File: src/rtl/rtc_bus_arbiter.sv
// Arbiter and bus sequencer for the external RTC's multiplexed address/data bus.
// Shares the bus between the edit/write path and the display read sweep.
module rtc_bus_arbiter #(
  parameter int unsigned T_SETUP   = 2,
  parameter int unsigned T_STROBE  = 8,
  parameter int unsigned T_HOLD    = 2,
  parameter int unsigned T_RECOVER = 4
) (
  input  logic       clk,
  input  logic       Reset,
  input  logic       wr_req,
  input  logic [7:0] wr_addr,
  input  logic [7:0] wr_data,
  output logic       wr_ack,
  input  logic       rd_req,
  input  logic [7:0] rd_addr,
  output logic [7:0] rd_data,
  output logic       rd_valid,
  output logic       busy,
  output logic [7:0] bus_out,
  output logic       bus_oe,
  input  logic [7:0] bus_in,
  output logic       ChipSelect,
  output logic       Read,
  output logic       Write,
  output logic       AoD
);

  localparam logic [7:0] CntSetup   = 8'(T_SETUP);
  localparam logic [7:0] CntStrobe  = 8'(T_STROBE);
  localparam logic [7:0] CntHold    = 8'(T_HOLD);
  localparam logic [7:0] CntRecover = 8'(T_RECOVER);

  typedef enum logic [2:0] {
    StIdle, StASetup, StAStrobe, StAHold, StDSetup, StDStrobe, StDHold, StRecover
  } state_e;

  state_e     state_q, state_d;
  logic [7:0] cnt_q, cnt_d;
  logic       is_wr_q, is_wr_d;
  logic [7:0] addr_q, addr_d;
  logic [7:0] data_q, data_d;
  logic       last_wr_q, last_wr_d;

  logic       cs_q, cs_d;
  logic       rd_n_q, rd_n_d;
  logic       wr_n_q, wr_n_d;
  logic       aod_q, aod_d;
  logic       oe_q, oe_d;
  logic [7:0] bus_out_q, bus_out_d;
  logic       wr_ack_q, wr_ack_d;
  logic       rd_valid_q, rd_valid_d;
  logic [7:0] rd_data_q;
  logic       addr_ph, data_ph, done, capture;

  always_comb begin
    state_d   = state_q;
    cnt_d     = cnt_q;
    is_wr_d   = is_wr_q;
    addr_d    = addr_q;
    data_d    = data_q;
    last_wr_d = last_wr_q;
    if (state_q == StIdle) begin
      // On contention the requester that was not served last wins.
      if (wr_req && (!rd_req || !last_wr_q)) begin
        state_d   = StASetup;
        cnt_d     = CntSetup;
        is_wr_d   = 1'b1;
        addr_d    = wr_addr;
        data_d    = wr_data;
        last_wr_d = 1'b1;
      end else if (rd_req) begin
        state_d   = StASetup;
        cnt_d     = CntSetup;
        is_wr_d   = 1'b0;
        addr_d    = rd_addr;
        data_d    = 8'h00;
        last_wr_d = 1'b0;
      end
    end else if (cnt_q == 8'd1) begin
      unique case (state_q)
        StASetup:  begin state_d = StAStrobe; cnt_d = CntStrobe;  end
        StAStrobe: begin state_d = StAHold;   cnt_d = CntHold;    end
        StAHold:   begin state_d = StDSetup;  cnt_d = CntSetup;   end
        StDSetup:  begin state_d = StDStrobe; cnt_d = CntStrobe;  end
        StDStrobe: begin state_d = StDHold;   cnt_d = CntHold;    end
        StDHold:   begin state_d = StRecover; cnt_d = CntRecover; end
        default:   begin state_d = StIdle;    cnt_d = 8'd0;       end
      endcase
    end else begin
      cnt_d = cnt_q - 8'd1;
    end
  end

  // Pin values are decoded from the next state so every strobe leaves a flop.
  always_comb begin
    addr_ph    = (state_d == StASetup) || (state_d == StAStrobe) || (state_d == StAHold);
    data_ph    = (state_d == StDSetup) || (state_d == StDStrobe) || (state_d == StDHold);
    cs_d       = !((state_d == StAStrobe) || (state_d == StDStrobe));
    wr_n_d     = !((state_d == StAStrobe) || ((state_d == StDStrobe) && is_wr_d));
    rd_n_d     = !((state_d == StDStrobe) && !is_wr_d);
    aod_d      = !addr_ph;
    oe_d       = addr_ph || (data_ph && is_wr_d);
    bus_out_d  = addr_ph ? addr_d : ((data_ph && is_wr_d) ? data_d : 8'h00);
    done       = (state_q == StRecover) && (cnt_q == 8'd1);
    wr_ack_d   = done && is_wr_q;
    rd_valid_d = done && !is_wr_q;
    capture    = (state_q == StDStrobe) && (cnt_q == 8'd1) && !is_wr_q;
  end

  always_ff @(posedge clk or negedge Reset) begin
    if (!Reset) begin
      state_q    <= StIdle;
      cnt_q      <= 8'd0;
      is_wr_q    <= 1'b0;
      addr_q     <= 8'h00;
      data_q     <= 8'h00;
      last_wr_q  <= 1'b0;
      cs_q       <= 1'b1;
      rd_n_q     <= 1'b1;
      wr_n_q     <= 1'b1;
      aod_q      <= 1'b1;
      oe_q       <= 1'b0;
      bus_out_q  <= 8'h00;
      wr_ack_q   <= 1'b0;
      rd_valid_q <= 1'b0;
      rd_data_q  <= 8'h00;
    end else begin
      state_q    <= state_d;
      cnt_q      <= cnt_d;
      is_wr_q    <= is_wr_d;
      addr_q     <= addr_d;
      data_q     <= data_d;
      last_wr_q  <= last_wr_d;
      cs_q       <= cs_d;
      rd_n_q     <= rd_n_d;
      wr_n_q     <= wr_n_d;
      aod_q      <= aod_d;
      oe_q       <= oe_d;
      bus_out_q  <= bus_out_d;
      wr_ack_q   <= wr_ack_d;
      rd_valid_q <= rd_valid_d;
      if (capture) rd_data_q <= bus_in;
    end
  end

  assign busy       = (state_q != StIdle);
  assign ChipSelect = cs_q;
  assign Read       = rd_n_q;
  assign Write      = wr_n_q;
  assign AoD        = aod_q;
  assign bus_oe     = oe_q;
  assign bus_out    = bus_out_q;
  assign wr_ack     = wr_ack_q;
  assign rd_valid   = rd_valid_q;
  assign rd_data    = rd_data_q;

endmodule

File: config.mk
export PLATFORM = ihp-sg13g2
export DESIGN_NAME = rtc_bus_arbiter
export DESIGN_NICKNAME = d
export VERILOG_FILES = /design/src/rtl/rtc_bus_arbiter.sv
export SDC_FILE = /design/constraint.sdc
export NUM_CORES = 1
export LEC_CHECK = 0
export BUFFER_PORTS_ARGS = -buffer_cell sg13g2_buf_2
export CAP_MARGIN = 10
export CORE_ASPECT_RATIO = 2
export CORE_MARGIN = 25
export CORE_UTILIZATION = 45
export CTS_CLUSTER_SIZE = 5
export DETAILED_ROUTE_END_ITERATION = 12
export PLACE_DENSITY = 0.66
export SLEW_MARGIN = 20
export SYNTH_ARGS = -nofsm -noshare
export SYNTH_HDL_FRONTEND = slang
export SYNTH_SLANG_ARGS = --single-unit
File: constraint.sdc
create_clock -name clk -period 1.4 [get_ports clk]
set_input_delay 0.21 -clock clk [delete_from_list [all_inputs] [get_ports clk]]
set_output_delay 0.21 -clock clk [all_outputs]
set_load 0.02 [all_outputs]
File: ihp-sg13g2_excerpts/config.mk
# Some lines of ihp-sg13g2/config.mk
# The design's config.mk overrides what is set with ?=.
export DONT_USE_CELLS += \
sg13g2_lgcp_1 \
sg13g2_sighold \
sg13g2_slgcp_1 \
sg13g2_dfrbp_2
export MIN_ROUTING_LAYER    ?= Metal2
export MAX_ROUTING_LAYER    ?= Metal5
File: ihp-sg13g2_excerpts/tech.lef
# Some lines of ihp-sg13g2/lef/sg13g2_tech.lef
LAYER Metal1
  TYPE ROUTING ;
  DIRECTION HORIZONTAL ;
  PITCH 0.42 ;
  WIDTH 0.16 ;
END Metal1
LAYER Metal2
  TYPE ROUTING ;
  DIRECTION VERTICAL ;
  PITCH 0.48 ;
  WIDTH 0.20 ;
END Metal2
LAYER Metal3
  TYPE ROUTING ;
  DIRECTION HORIZONTAL ;
  PITCH 0.42 ;
  WIDTH 0.20 ;
END Metal3
LAYER Metal4
  TYPE ROUTING ;
  DIRECTION VERTICAL ;
  PITCH 0.48 ;
  WIDTH 0.20 ;
END Metal4
LAYER Metal5
  TYPE ROUTING ;
  DIRECTION HORIZONTAL ;
  PITCH 0.42 ;
  WIDTH 0.20 ;
END Metal5
# Some lines of ihp-sg13g2/lef/sg13g2_stdcell.lef
SITE CoreSite
  CLASS CORE ;
  SIZE 0.48 BY 3.78 ;
END CoreSite
File: ihp-sg13g2_excerpts/setRC.tcl
# Some lines of ihp-sg13g2/setRC.tcl
# Resistance in kohm and capacitance in pF, per um of wire. Final timing uses extracted values instead.
set_layer_rc -layer Metal2 -resistance 2.53519E-03 -capacitance 1.69121E-04
set_layer_rc -layer Metal3 -resistance 1.54329E-03 -capacitance 1.82832E-04
set_layer_rc -layer Metal4 -resistance 6.31424E-04 -capacitance 1.66454E-04
set_layer_rc -layer Metal5 -resistance 6.84051E-04 -capacitance 8.57431E-05
set_wire_rc -signal -resistance 2.07259E-03 -capacitance 1.73072E-04
set_wire_rc -clock -resistance 2.48603E-03 -capacitance 1.44812E-04
File: ihp-sg13g2_excerpts/cells.lib
/* An excerpt, not the whole library; the values are those that the flow read. It holds, for a
   selection of cell families, the type with the most instances after synthesis (run 1). Some cells
   of the worst setup path after synthesis (run 1) are included. Delay tables are given for some
   arcs of that path, cut to the rows and columns near its slews and loads. Where several tables fit
   an arc's edges, the slowest sets its delay; tables that set no delay on this path are left out.
   Everything else is left out. */
/* ihp-sg13g2/lib/sg13g2_stdcell_typ_1p20V_25C.lib */
library (sg13g2_stdcell_typ_1p20V_25C) {
  delay_model : table_lookup;
  capacitive_load_unit (1,pf);
  leakage_power_unit : "1pW";
  time_unit : "1ns";
  voltage_unit : "1V";
  nom_temperature : 25;
  nom_voltage : 1.2;
  operating_conditions (sg13g2_stdcell_typ_1p20V_25C) {
    process : 1;
    temperature : 25;
    voltage : 1.2;
  }
  lu_table_template (TIMING_DELAY_7x7ds1) {
    variable_1 : input_net_transition;
    variable_2 : total_output_net_capacitance;
  }
  cell (sg13g2_a21o_1) {
    area : 12.7008;
    pin (X) {
      direction : "output";
      function : "((A1*A2)+B1)";
      timing () {
        related_pin : "B1";
        timing_sense : positive_unate;
        timing_type : combinational;
        when : "(A1 * !A2)";
        cell_fall (TIMING_DELAY_7x7ds1) {
          index_1 ("0.0186, 0.0966");
          index_2 ("0.001, 0.0234, 0.039");
          values ( \
            "0.0901402, 0.154753, 0.190701", \
            "0.12255, 0.187535, 0.223801" \
          );
        }
      }
    }
    pin (A1) {
      direction : "input";
      capacitance : 0.00271758;
      rise_capacitance : 0.00270998;
      fall_capacitance : 0.00272519;
    }
    pin (A2) {
      direction : "input";
      capacitance : 0.00280734;
      rise_capacitance : 0.00285139;
      fall_capacitance : 0.00276328;
    }
    pin (B1) {
      direction : "input";
      capacitance : 0.00263163;
      rise_capacitance : 0.00269596;
      fall_capacitance : 0.00256731;
    }
  }
  cell (sg13g2_a21o_2) {
    area : 14.5152;
    pin (X) {
      direction : "output";
      function : "((A1*A2)+B1)";
      timing () {
        related_pin : "A2";
        timing_sense : positive_unate;
        timing_type : combinational;
        when : "!B1";
        cell_rise (TIMING_DELAY_7x7ds1) {
          index_1 ("0.174, 0.3294, 0.6408");
          index_2 ("0.001, 0.0468, 0.078");
          values ( \
            "0.149722, 0.229063, 0.273381", \
            "0.188454, 0.271042, 0.315094", \
            "0.245533, 0.334261, 0.378575" \
          );
        }
      }
    }
    pin (A1) {
      direction : "input";
      capacitance : 0.00289873;
      rise_capacitance : 0.00286464;
      fall_capacitance : 0.00293283;
    }
    pin (A2) {
      direction : "input";
      capacitance : 0.00289238;
      rise_capacitance : 0.00291945;
      fall_capacitance : 0.00286531;
    }
    pin (B1) {
      direction : "input";
      capacitance : 0.00274853;
      rise_capacitance : 0.00279527;
      fall_capacitance : 0.00270179;
    }
  }
  cell (sg13g2_buf_8) {
    area : 23.5872;
    pin (X) {
      direction : "output";
      function : "A";
      timing () {
        related_pin : "A";
        timing_sense : positive_unate;
        timing_type : combinational;
        cell_rise (TIMING_DELAY_7x7ds1) {
          index_1 ("0.0186, 0.0966, 0.174");
          index_2 ("0.001, 0.1872");
          values ( \
            "0.0558704, 0.128711", \
            "0.0936785, 0.167695", \
            "0.118276, 0.194256" \
          );
        }
      }
    }
    pin (A) {
      direction : "input";
      capacitance : 0.00856578;
      rise_capacitance : 0.00870885;
      fall_capacitance : 0.00842272;
    }
  }
  cell (sg13g2_dfrbpq_1) {
    area : 48.9888;
    cell_leakage_power : 510.516;
    pin (Q) {
      direction : "output";
      function : "IQ";
      timing () {
        related_pin : "CLK";
        timing_sense : non_unate;
        timing_type : rising_edge;
        cell_fall (TIMING_DELAY_7x7ds1) {
          index_1 ("0.0186, 0.0966, 0.174");
          index_2 ("0.001, 0.0234");
          values ( \
            "0.154285, 0.209118", \
            "0.191894, 0.246853", \
            "0.217177, 0.272107" \
          );
        }
      }
    }
    pin (CLK) {
      direction : "input";
      capacitance : 0.00276968;
      rise_capacitance : 0.00296935;
      fall_capacitance : 0.00253673;
    }
    pin (D) {
      direction : "input";
      capacitance : 0.00141962;
      rise_capacitance : 0.00140953;
      fall_capacitance : 0.00142972;
    }
    pin (RESET_B) {
      direction : "input";
      capacitance : 0.00508666;
      rise_capacitance : 0.00509659;
      fall_capacitance : 0.00507838;
    }
    ff (IQ,IQN) {
      clear : "RESET_B'";
      clocked_on : "CLK";
      next_state : "D";
    }
  }
  cell (sg13g2_inv_1) {
    area : 5.4432;
    cell_leakage_power : 63.0032;
    pin (Y) {
      direction : "output";
      function : "!(A)";
    }
    pin (A) {
      direction : "input";
      capacitance : 0.00286745;
      rise_capacitance : 0.0029192;
      fall_capacitance : 0.00281571;
    }
  }
  cell (sg13g2_nor2_1) {
    area : 7.2576;
    cell_leakage_power : 82.9235;
    pin (Y) {
      direction : "output";
      function : "!(A+B)";
    }
    pin (A) {
      direction : "input";
      capacitance : 0.00304068;
      rise_capacitance : 0.00301218;
      fall_capacitance : 0.00306918;
    }
    pin (B) {
      direction : "input";
      capacitance : 0.00291906;
      rise_capacitance : 0.00299277;
      fall_capacitance : 0.00284534;
    }
  }
  cell (sg13g2_nor4_1) {
    area : 10.8864;
    pin (Y) {
      direction : "output";
      function : "!(A+B+C+D)";
      timing () {
        related_pin : "A";
        timing_sense : negative_unate;
        timing_type : combinational;
        cell_fall (TIMING_DELAY_7x7ds1) {
          index_1 ("0.0186, 0.0966, 0.174");
          index_2 ("0.001, 0.0234");
          values ( \
            "0.0294734, 0.0841917", \
            "0.0639679, 0.132061", \
            "0.0853392, 0.169681" \
          );
        }
      }
    }
    pin (A) {
      direction : "input";
      capacitance : 0.00298675;
      rise_capacitance : 0.0029524;
      fall_capacitance : 0.00302109;
    }
    pin (B) {
      direction : "input";
      capacitance : 0.003003;
      rise_capacitance : 0.00299387;
      fall_capacitance : 0.00301212;
    }
    pin (C) {
      direction : "input";
      capacitance : 0.00297233;
      rise_capacitance : 0.00298617;
      fall_capacitance : 0.00295848;
    }
    pin (D) {
      direction : "input";
      capacitance : 0.00283259;
      rise_capacitance : 0.00292446;
      fall_capacitance : 0.00274073;
    }
  }
  cell (sg13g2_nor4_2) {
    area : 21.7728;
    pin (Y) {
      direction : "output";
      function : "!(A+B+C+D)";
      timing () {
        related_pin : "D";
        timing_sense : negative_unate;
        timing_type : combinational;
        cell_rise (TIMING_DELAY_7x7ds1) {
          index_1 ("0.0186, 0.0966, 0.174");
          index_2 ("0.001, 0.0468");
          values ( \
            "0.0622659, 0.339914", \
            "0.0865372, 0.365531", \
            "0.10441, 0.392836" \
          );
        }
      }
    }
    pin (A) {
      direction : "input";
      capacitance : 0.00575888;
      rise_capacitance : 0.00569235;
      fall_capacitance : 0.0058254;
    }
    pin (B) {
      direction : "input";
      capacitance : 0.00571716;
      rise_capacitance : 0.00569981;
      fall_capacitance : 0.0057345;
    }
    pin (C) {
      direction : "input";
      capacitance : 0.00567206;
      rise_capacitance : 0.00570015;
      fall_capacitance : 0.00564397;
    }
    pin (D) {
      direction : "input";
      capacitance : 0.00553397;
      rise_capacitance : 0.00571868;
      fall_capacitance : 0.00534926;
    }
  }
  cell (sg13g2_or4_1) {
    area : 14.5152;
    pin (X) {
      direction : "output";
      function : "(A+B+C+D)";
      timing () {
        related_pin : "A";
        timing_sense : positive_unate;
        timing_type : combinational;
        cell_fall (TIMING_DELAY_7x7ds1) {
          index_1 ("0.0186, 0.0966, 0.174");
          index_2 ("0.001, 0.0234, 0.039");
          values ( \
            "0.186325, 0.273292, 0.314355", \
            "0.21251, 0.299456, 0.341238", \
            "0.231399, 0.318971, 0.360401" \
          );
        }
      }
    }
    pin (A) {
      direction : "input";
      capacitance : 0.00258785;
      rise_capacitance : 0.00260102;
      fall_capacitance : 0.00257468;
    }
    pin (B) {
      direction : "input";
      capacitance : 0.00249715;
      rise_capacitance : 0.00253225;
      fall_capacitance : 0.00246206;
    }
    pin (C) {
      direction : "input";
      capacitance : 0.00246439;
      rise_capacitance : 0.00251537;
      fall_capacitance : 0.00241342;
    }
    pin (D) {
      direction : "input";
      capacitance : 0.00238229;
      rise_capacitance : 0.00248657;
      fall_capacitance : 0.00227801;
    }
  }
}
# After elaboration in Yosys (flattened, before gate mapping)
# Cells that the tools add are included.
# word_totals
word_cells,85
inputBits,36
reg_bits,52
output_inout_bits,24
# op_classes
n_addsub,1
eq_ne,15
n_reduce_logical,31
mux,23
# op_table
op,count
two-way mux 8 bit,12
equality test 3 bit (second input constant),7
case mux 3 bit (6 select lines),1
equality test 3 x 2 -> 1 bit (second input constant),4
two-way mux 3 bit,4
case mux 4 bit (3 select lines),1
logical AND 1 bit,9
equality test 8 x 1 -> 1 bit (second input constant),1
zero test 1 bit,8
logical OR 1 bit,8
subtractor 8 x 1 -> 8 bit (second input constant),1
equality test 3 x 1 -> 1 bit (second input constant),2
two-way mux 1 bit,5
zero test 3 bit,1
!= test 3 x 2 -> 1 bit (second input constant),1
nonzero test 3 bit,1
OR reduction 3 bit,1
AND reduction 2 bit,1
nonzero test 2 bit,1
OR reduction 2 bit,1

# Depth between registers and ports, before layout
# Gate-level depths: netlist (run 1).
# logic_depth
depth_word,11
ltp_mapped,8
mapped_depth_nobuf,6

# Worst setup path after synthesis (run 1)
# OpenSTA, ideal clock, no wires.
# synth_timing
path_kind,reg-to-reg
start,register cnt_q[6]
end,"register bus_out_q[7], in the netlist bus_out[7]"
n_path_buf,1
period_less_slack_ns,1.134
required_time_ns,1.281
slack_ns,0.266
path_stages_with_launch,7
arrival_time_ns,1.015
setup_time_ns,0.119
cell_sequence,dfrbpq_1 > or4_1 > nor4_2 > a21o_2 > buf_8 > nor4_1 > a21o_1
# synth_via
elab_chain_cells,9
elab_cells_between_ends,16
classes_between,eq/ne: 7; mux: 4; reduce/logical: 5
# synth_rtl
item,line,rtl
"start, declared",39,"logic [7:0] cnt_q, cnt_d;"
"start signal, assigned",130,cnt_q <= cnt_d;
equality test 8 x 1 -> 1 bit (*),80,end else if (cnt_q == 8'd1) begin
two-way mux 3 bit (*),80,
two-way mux 3 bit (*),63,if (state_q == StIdle) begin
equality test 3 bit,98,data_ph = (state_d == StDSetup) || (state_d == StDStrobe) || (state_d == StDHold);
logical OR 1 bit (2 in series),98,
logical AND 1 bit,104,bus_out_d = addr_ph ? addr_d : ((data_ph && is_wr_d) ? data_d : 8'h00);
two-way mux 8 bit,104,
two-way mux 8 bit (*),104,
net bus_out_d[7],50,"logic [7:0] bus_out_q, bus_out_d;"
"end signal, assigned",140,bus_out_q <= bus_out_d;
"end, declared",50,
# Mark *: on every way through the listed nets, which the timed path passes. The rest lies on a longest branch.
# A chain may end at the register's enable or synchronous reset.

# Final worst setup path (run 1)
# layout_timing
start,register state_q[2]
end,"register bus_out_q[3], in the netlist bus_out[3]"
# layout_via
elab_chain_cells,10
elab_cells_between_ends,28
classes_between,eq/ne: 12; mux: 10; reduce/logical: 6
# layout_rtl
item,line,rtl
"start, declared",38,"state_e state_q, state_d;"
"start signal, assigned",113,state_q <= StIdle;
"start signal, assigned",129,state_q <= state_d;
equality test 3 bit (tied with other cells),81,unique case (state_q)
case mux 3 bit (6 select lines),81,
two-way mux 3 bit,80,
two-way mux 3 bit,63,
equality test 3 bit,98,
logical OR 1 bit (2 in series),98,
logical AND 1 bit,104,
two-way mux 8 bit,104,
two-way mux 8 bit (*),104,
net bus_out_d[3],50,
# Marks and branches as above.

# Cells and area after synthesis (run 1), for the excerpt's cell types
# synth_cells_by_type
lib_cell,count,area_um2
dfrbpq_1,52,2547.4
nor2_1,31,225.0
inv_1,19,103.4
a21o_1,10,127.0
nor4_1,10,108.9
nor4_2,2,43.5
or4_1,2,29.0
buf_8,1,23.6
a21o_2,1,14.5
types not in the excerpt (24),99,1045.1
all cells,227,4267.4

# Cell delays on the worst setup path before layout (run 1)
# OpenSTA, ideal clock, no wires.
# synth_path_start
path_kind,reg-to-reg
launch_clk_at_ns,0.0000
# synth_arcs
lib_cell,arc,edges,in_slew_ns,fanout,load_pF,arc_delay_ns
dfrbpq_1,CLK->Q,rise->fall,0.0000,4,0.0138,0.1767
or4_1,A->X,fall->fall,0.0512,3,0.0106,0.2346
nor4_2,D->Y,fall->rise,0.0664,7,0.0223,0.2065
a21o_2,A2->X,rise->rise,0.2466,1,0.0087,0.1814
buf_8,A->X,rise->rise,0.0409,10,0.0296,0.0779
nor4_1,A->Y,rise->fall,0.0292,1,0.0026,0.0381
a21o_1,B1->X,fall->fall,0.0378,1,0.0014,0.0994
# synth_path_end
arrival_time_ns,1.0146
required_time_ns,1.2811
slack_ns,0.2665

==> results of run 1 <==
-- worst max-delay path, cell delays in order (launching register included) --
cell and delay [ns]:
dfrbpq_1 0.24, nor3_2 0.21, inv_2 0.06, a21oi_2 0.10, buf_1 0.16, nor2_1 0.08
nor4_1 0.16, a21o_1 0.10
-- cell families (layout without fill, tap and decap cells) --
kind of cell	Yosys count	count (layout)	synth area share, %
xor+xnor	4	4	1.36
flops	52	52	59.7
mux	9	9	3.83
simple gates	103	103	22.2
buf+inv	29	121	5.23
compound gates	30	30	7.65
-- worst max path at each step --
| stage | end | start | depth (start not counted) |
|---|---|---|---|
| 6_report | bus_out[3]$_DFF_PN0_ | state_q[2]$_DFF_PN0_ | 7 |
| 5_1_grt | bus_out[3]$_DFF_PN0_ | state_q[2]$_DFF_PN0_ | 7 |
| 4_1_cts | bus_out[3]$_DFF_PN0_ | cnt_q[6]$_DFFE_PN0P_ | 5 |
| 3_5_place_dp | bus_out[3]$_DFF_PN0_ | cnt_q[6]$_DFFE_PN0P_ | 5 |
| 3_3_place_gp | bus_out[5]$_DFF_PN0_ | cnt_q[6]$_DFFE_PN0P_ | 5 |
| 2_1_floorplan | bus_out[7]$_DFF_PN0_ | cnt_q[6]$_DFFE_PN0P_ | 6 |
-- synth_stat cells, drive strengths merged --
cell type,instances,area (µm²)
a21o,11,142
a21oi,2,23.6
a221oi,1,14.5
a22oi,1,10.8
and4,2,29.0
buf,9,112
dfrbpq,52,2550
inv,20,111
mux2,9,163
nand2,16,116
nand2b,5,50.8
nand3,11,99.8
nand3b,1,12.7
nand4,2,21.8
nor2,31,225
nor2b,2,18.1
nor3,12,116
nor4,12,152
o21ai,15,136
or2,3,27.2
or3,4,50.8
or4,2,29.0
xnor2,3,43.5
xor2,1,14.5
-- metal layers --
layer / up-vias / track usage (%)
Metal1: 1004 / -
Metal4: 0 / 0
Metal3: 20 / 7.26
Metal5: - / 0
Metal2: 797 / 14.9
-- final cells by class --
cell class                      count  share of cell area, %
Multi-Input combinational cell    146                   29.6
Inverter                           20                   2.18
Clock buffer                        9                   2.58
Clock inverter                      4                  0.430
Sequential cell                    52                   50.3
Timing Repair Buffer               88                   14.9
-- flip-flops by register name (all words and copies together) (netlist names), 3 cells and up --
signal and cells:
cnt_q 8, rd_data 8, data_q 8, bus_out 8, state_q 3, addr_q 8
-- timing repair --
item,in CTS,in global routing
hold endpoints to repair,0,0
endpoints found under the setup margin,0,8
resized for setup,0,1
-- stage by stage --
stage	area [µm²]	hold slack [ns]	utilization, %	setup WS [ns]
after floorplan	4270	0.267	-	0.266
after global placement	4910	0.284	53.0	0.0525
after detailed placement	4910	0.291	53.0	0.0551
after CTS	5060	0.157	54.6	0.0437
after global routing	5070	0.133	54.6	0.000203
final	5070	0.165	54.6	0.161
-- power groups by stage --
stage | Combinational, mW | Clock, mW | Sequential [mW]
floorplan | 0.926 | 0 | 3.11
global placement | 1.44 | 0 | 3.05
detailed placement | 1.45 | 0 | 3.07
CTS | 1.46 | 0.572 | 3.04
global route | 1.62 | 0.623 | 3.07
finish | 1.44 | 0.553 | 3.04
==> results.yml, run 1 <==
outcome:
  status: "complete, no violations"
power_and_ir_drop:
  fin_total_pwr_mw: 5.03
  power_frac_clock_pct: 11.0
  power_switching_mw: 1.30
  p_comb_share_pct: 28.6
  switching_share_pct: 25.8
  power_density_nw_per_um2: 992
  p_leak_nw: 283
  irDropWorstVdd_mv: 7.58
  seqPwrFrac_pct: 60.4
  internal_power_mw: 3.73
floorplanning:
  pin_count: 60
  die-area_um2: 22300
  fp.coreArea_um2: 9280
  tap_cells: 0
  rows: 36
  dieWidth_um: 119
  dieHeight_um: 188
  initial_core_util_pct: 46.0
route:
  dr.pass1.iters: 4
  dr.max_layer_used: "Metal4"
  metal3_length_um: 3130
  dr_wl_metal4_um: 85
  wirelength_um: 8110
  wl_metal2_um: 4900
  vias: 1821
  ant_nets: 0
  drt_iter0_drc: 81
  drcViolationCount: 0
  wl_per_cell_um: 25.4
  via_per_inst: 5.71
logic_synthesis:
  synth.distinct_cells: 33
  syn_area_per_cell_um2: 18.8
  synthCells: 227
  ys_warn_count: 1
  syn_nets: 263
  yosysSeqAreaShare_pct: 59.7
  ys_seq_elements: 52
  syn_area_um2: 4270
global_route:
  grt_start_max_net_pins: 9
  grt_pass1_wl_um: 12600
  antenna_found_initial: 0
  grtUsageTotal_pct: 5.34
  grt_pass1_vias: 1857
  grt_overflow: 0
cells_and_area:
  multi_input_area_um2: 1500
  fill_cells: 558
  layout_commonest_cell: "buf_2"
  fin_cells: 319
  drive_gt1_share_pct: 24.8
  register_area_um2: 2550
  fin_nets: 353
  area.growth.synth_to_final_pct: 18.8
  antenna_cells: 0
  layout_common_cells: "buf_2 (61), dfrbpq_1 (52), nor2_1 (30)"
clock_network:
  root_buffer: "buf_4"
  cts_tree: "done"
  clk_path_buf_depth: 2
  clock_latency_ns: 0.24
  clk_pin_slew_worst_paths_ns: 0.05
  cts.sinks: 52
  ctsHtreeMaxLevel: 3
  ctsHoldBuffers: 0
  cts_setup_buffers: 0
  numCtsBuffers: 9
min_path:
  min_path_type: "in -> reg"
  worstHoldEndpoint: "rd_data[2]$_DFFE_PN0P_"
  min_from: "bus_in[2]"
  hold_path_depth: 2
critical_path:
  cp-start-kind: "register"
  reg2reg_from: "state_q[2]$_DFF_PN0_"
  r2r-end: "bus_out[3]$_DFF_PN0_"
  worstRegToRegCells: 7
  worstPathArrival_ns: 1.36
  cp_max_fo: 8
  worstSetupPathType: "reg -> reg"
  critPathRequiredTime_ns: 1.52
  ff2ff_setup_slack_ns: 0.16
  cp-end-kind: "register"
run:
  max-cap-violations: 0
sta:
  rsz0062_at_grt: "no"
  worst_pin_slew_ns: 0.251
  min_period_ns: 1.24
  slew_headroom_pct: 90.0
  setup_viol: 0
  final-hold-violation-count: 0
  final.setup_skew_ns: 0.00869
  slew_violations: 0
  period_share_pct: 88.5
  fin_tns_setup_ns: 0
  drv_fanout: 0
  fmax_mhz: 807
placement:
  hpwl_um: 6570
  dp_cells: 306
  gp_congestion: 0.494
  io_buffers: 59
(Power assumes the default switching activity.)
==> inputs of run 2 (changes only) <==
--- a/config.mk
+++ b/config.mk
@@ -8,7 +8,6 @@
 export BUFFER_PORTS_ARGS = -buffer_cell sg13g2_buf_2
 export CAP_MARGIN = 10
 export CORE_ASPECT_RATIO = 2
-export CORE_MARGIN = 25
 export CORE_UTILIZATION = 45
 export CTS_CLUSTER_SIZE = 5
 export DETAILED_ROUTE_END_ITERATION = 12
==> run 2 against run 1 <==
Worst hold slack better by 0.0011 ns. Cell area up 0.54%. Register-to-register slack worse by 0.02 ns. Maximum frequency fell by 1.4%. Critical path depth shrank 2.
==> results.yml, run 2 (same netlist as run 1, synthesis figures left out) <==
outcome:
  status: "complete, no violations"
power_and_ir_drop:
  fin_total_pwr_mw: 5.06
  power_density_nw_per_um2: 993
  irDropWorstVdd_mv: 6.72
  p_leak_nw: 284
critical_path:
  cp-end-kind: "register"
  critPathRequiredTime_ns: 1.52
  cp-start-kind: "register"
  cp_max_fo: 8
  worstSetupPathType: "reg -> reg"
  worstPathArrival_ns: 1.38
cells_and_area:
  antenna_cells: 0
  fin_nets: 355
  drive_gt1_share_pct: 25.9
  utilization_pct: 54.9
  layout_commonest_cell: "buf_2"
  final_area_um2: 5090
  fill_cells: 533
  layout_common_cells: "buf_2 (64), dfrbpq_1 (52), nor2_1 (30)"
  fin_cells: 321
  area.growth.synth_to_final_pct: 19.4
clock_network:
  cts_tree: "done"
  ctsHoldBuffers: 0
  numCtsBuffers: 9
  clock_latency_ns: 0.24
  cts.sinks: 52
  root_buffer: "buf_4"
  clk_path_buf_depth: 2
  clk_pin_slew_worst_paths_ns: 0.05
  ctsHtreeMaxLevel: 3
route:
  metal3_length_um: 2930
  via_per_inst: 5.68
  drt_iter0_drc: 88
  wl_per_cell_um: 24.3
  vias: 1824
  wl_metal2_um: 4760
  ant_nets: 0
  drcViolationCount: 0
  dr_wl_metal4_um: 120
  wirelength_um: 7800
  dr.pass1.iters: 4
floorplanning:
  tap_cells: 0
  rows: 36
  dieWidth_um: 104
  initial_core_util_pct: 46.0
  die-area_um2: 17900
  pin_count: 60
  fp.coreArea_um2: 9280
  dieHeight_um: 173
sta:
  setup_viol: 0
  period_share_pct: 89.8
  slew_violations: 0
  fin_hold_ws_ns: 0.166
  setup_ws_ns: 0.143
  final-hold-violation-count: 0
  final.setup_skew_ns: 0.00420
  min_period_ns: 1.26
  rsz0062_at_grt: "no"
  drv_fanout: 0
  slew_headroom_pct: 90.8
  fin_tns_setup_ns: 0
  worst_pin_slew_ns: 0.231
  fmax_mhz: 795
global_route:
  grt_start_max_net_pins: 9
  grt_pass1_wl_um: 12000
  antenna_found_initial: 0
  grtUsageTotal_pct: 6.40
  grt_overflow: 0
  grt_pass1_vias: 1878
placement:
  place_ws_ns: 0.0833
  gp_congestion: 0.524
  placed_area_um2: 4920
  io_buffers: 59
  hpwl_um: 6270
  dp_cells: 306
run:
  max-cap-violations: 0
min_path:
  min_path_type: "in -> reg"
==> run 2: changes by cell type in the layout (fill, tap and decap cells not counted), sizes merged <==
cell	previous run	this run
buf	97	99
==> run 2: cell type report <==
cell class	count	area, µm²	area share (%)
clock buffer	9	131	2.56
clock inverter	4	21.8	0.427
inverter	20	111	2.17
multi-input combinational	146	1500	29.5
sequential	52	2550	50.0
timing repair buffer	90	784	15.4
==> run 2: routing by layer <==
layer   share of wire [%]  global-route usage, %
Metal5                  0                      0
Metal4                1.5                      0
Metal3                 38                   8.18
Metal2                 61                   19.0
==> run 2: repair_timing <==
action,4_1_cts,5_1_grt
setup buffers,0,2
resized for setup,0,1
endpoints found under the setup margin,0,8
==> run 2: power by group <==
part / internal [mW] / switching [mW]
sequential: 2.85 / 0.190
combinational: 0.648 / 0.809
clock: 0.245 / 0.316
total: 3.74 / 1.31
==> run 2: critical path, cell delays in order (launching register included) <==
cell      delay, ns
dfrbpq_1       0.23
or4_1          0.25
or3_1          0.17
a221oi_1       0.20
nor2_2         0.16
a21o_1         0.15
==> run 2: path summary, 6_finish.rpt <==
kind                       slack [ns]                  from                endpoint  cells past startpoint
min                              0.17             bus_in[2]  rd_data[2]$_DFFE_PN0P_                      2
min in group asynchronous        0.21                 Reset    cnt_q[0]$_DFFE_PN0P_                      1
max                              0.14  cnt_q[4]$_DFFE_PN0P_    bus_out[6]$_DFF_PN0_                      5
max reg2reg                      0.14  cnt_q[4]$_DFFE_PN0P_    bus_out[6]$_DFF_PN0_                      5
max in group asynchronous        0.78                 Reset  rd_data[0]$_DFFE_PN0P_                      3
min reg2reg                      0.30   data_q[7]$_DFF_PN0_     data_q[7]$_DFF_PN0_                      2
==> inputs of run 3 (changes only) <==
--- a/config.mk
+++ b/config.mk
@@ -12,6 +12,7 @@
 export CTS_CLUSTER_SIZE = 5
 export DETAILED_ROUTE_END_ITERATION = 12
 export PLACE_DENSITY = 0.66
+export RECOVER_POWER = 100
 export SLEW_MARGIN = 20
 export SYNTH_ARGS = -nofsm -noshare
 export SYNTH_HDL_FRONTEND = slang
==> run 3 against run 2 <==
Flip-flop and latch count stayed put. Clock power is 0.7% lower. Via count stayed put. Cell area is 1.1% lower. Clock skew is 0.00062 ns lower. Power is 1.2% lower. Die area stayed put. Final cell count stayed put. Worst hold slack better by 0.0036 ns. Setup slack better by 0.014 ns. Register-to-register slack hardly changed. Critical endpoint unchanged.
==> results.yml, run 3 (same netlist as run 1, synthesis figures left out) <==
cells_and_area:
  layout_common_cells: "dfrbpq_1 (52), buf_1 (52), buf_2 (37)"
  utilization_pct: 54.3
  drive_gt1_share_pct: 17.1
  antenna_cells: 0
  area.growth.synth_to_final_pct: 18.1
  multi_input_area_um2: 1500
  register_area_um2: 2550
  fill_cells: 552
  fin_cells: 321
  fin_nets: 355
floorplanning:
  tap_cells: 0
  dieWidth_um: 104
  rows: 36
  dieHeight_um: 173
  initial_core_util_pct: 46.0
  die-area_um2: 17900
  pin_count: 60
  fp.coreArea_um2: 9280
clock_network:
  clock_latency_ns: 0.23
  clk_path_buf_depth: 2
  cts.sinks: 52
  ctsHoldBuffers: 0
  cts_tree: "done"
  clk_pin_slew_worst_paths_ns: 0.05
  root_buffer: "buf_4"
  numCtsBuffers: 9
  ctsHtreeMaxLevel: 3
critical_path:
  critPathBufInv: 0
  reg2reg_from: "cnt_q[4]$_DFFE_PN0P_"
  r2r-end: "bus_out[6]$_DFF_PN0_"
  ff2ff_setup_slack_ns: 0.16
  cp-end-kind: "register"
  worstPathArrival_ns: 1.36
  path_delay_family: "simple AND/OR/NAND/NOR gates"
  worstSetupPathType: "reg -> reg"
  cp-start-kind: "register"
  crit_chain: "or4_1 -> or3_1 -> a221oi_1 -> nor2_2 -> a21o_1"
  cpPeakStageDelay_ns: 0.24
  slowest_stage: "or4_1"
  critPathRequiredTime_ns: 1.52
  cp_max_fo: 8
  worstRegToRegCells: 5
global_route:
  grt_pass1_wl_um: 12000
  grt_overflow: 0
  grtUsageTotal_pct: 6.40
  antenna_found_initial: 0
  grt_pass1_vias: 1878
  grt_start_max_net_pins: 9
sta:
  fin_hold_ws_ns: 0.169
  fmax_mhz: 805
  final-hold-violation-count: 0
  worst_pin_slew_ns: 0.230
  slew_headroom_pct: 90.8
  drv_fanout: 0
  min_period_ns: 1.24
  final.setup_skew_ns: 0.00359
  fin_tns_setup_ns: 0
  slew_violations: 0
  period_share_pct: 88.8
  setup_viol: 0
  rsz0062_at_grt: "no"
route:
  dr.pass1.iters: 4
  ant_nets: 0
  vias: 1824
  wl_per_cell_um: 24.1
  drcViolationCount: 0
  wirelength_um: 7730
  via_per_inst: 5.68
  drt_iter0_drc: 69
power_and_ir_drop:
  power_density_nw_per_um2: 992
  p_leak_nw: 283
  irDropWorstVdd_mv: 6.70
  fin_total_pwr_mw: 5.00
run:
  max-cap-violations: 0
outcome:
  status: "complete, no violations"
min_path:
  min_path_type: "in -> reg"
  min_from: "bus_in[2]"
  worstHoldEndpoint: "rd_data[2]$_DFFE_PN0P_"
  hold_path_depth: 2
placement:
  gp_congestion: 0.524
  hpwl_um: 6270
  io_buffers: 59
  dp_cells: 306
==> run 3: area by class of cell <==
type | count | share of cell area (%)
clock buffer | 9 | 2.59
clock inverter | 4 | 0.432
inverter | 20 | 2.20
multi-input combinational | 146 | 29.8
sequential | 52 | 50.6
timing repair buffer | 90 | 14.4
==> run 3: how the worst max path moves through the flow <==
stage                              start                     end  slack, ns  cells after the start
floorplan           cnt_q[6]$_DFFE_PN0P_    bus_out[7]$_DFF_PN0_       0.27                      6
global placement    cnt_q[6]$_DFFE_PN0P_    bus_out[3]$_DFF_PN0_        0.1                      5
detailed placement  cnt_q[6]$_DFFE_PN0P_    bus_out[6]$_DFF_PN0_       0.08                      5
CTS                 cnt_q[4]$_DFFE_PN0P_    bus_out[6]$_DFF_PN0_       0.06                      5
global route        cnt_q[0]$_DFFE_PN0P_  rd_data[0]$_DFFE_PN0P_       0.05                      5
finish              cnt_q[4]$_DFFE_PN0P_    bus_out[6]$_DFF_PN0_       0.16                      5
==> run 3: worst reg2reg max path, stage by stage, from the launching register on <==
cell and delay (ns):
dfrbpq_1 0.22, or4_1 0.24, or3_1 0.16, a221oi_1 0.20, nor2_2 0.16, a21o_1 0.15
==> run 3: power breakdown <==
| group | total [mW] | internal [mW] | switching, mW |
|---|---|---|---|
| combinational | 1.40 | 0.599 | 0.806 |
| clock | 0.557 | 0.245 | 0.311 |
| sequential | 3.04 | 2.85 | 0.186 |
==> run 3: layer usage <==
layer | GRT usage (%) | up-vias | wire length (µm)
Metal1 | - | 1008 | -
Metal2 | 19.0 | 792 | 4610
Metal3 | 8.18 | 24 | 2930
Metal4 | 0 | 0 | 186
Metal5 | 0 | - | 0
==> run 3: through the flow <==
step           setup slack, ns  cell area [µm²]
2_1_floorplan            0.266             4270
5_1_grt                 0.0515             5040
3_3_place_gp            0.0975             4920
4_1_cts                 0.0568             5070
6_report                 0.157             5040
3_5_place_dp            0.0833             4920
==> run 3: timing repair <==
item | CTS | global route
gates resized for setup | 0 | 1
setup buffers | 0 | 2
endpoints found under the setup margin | 0 | 8
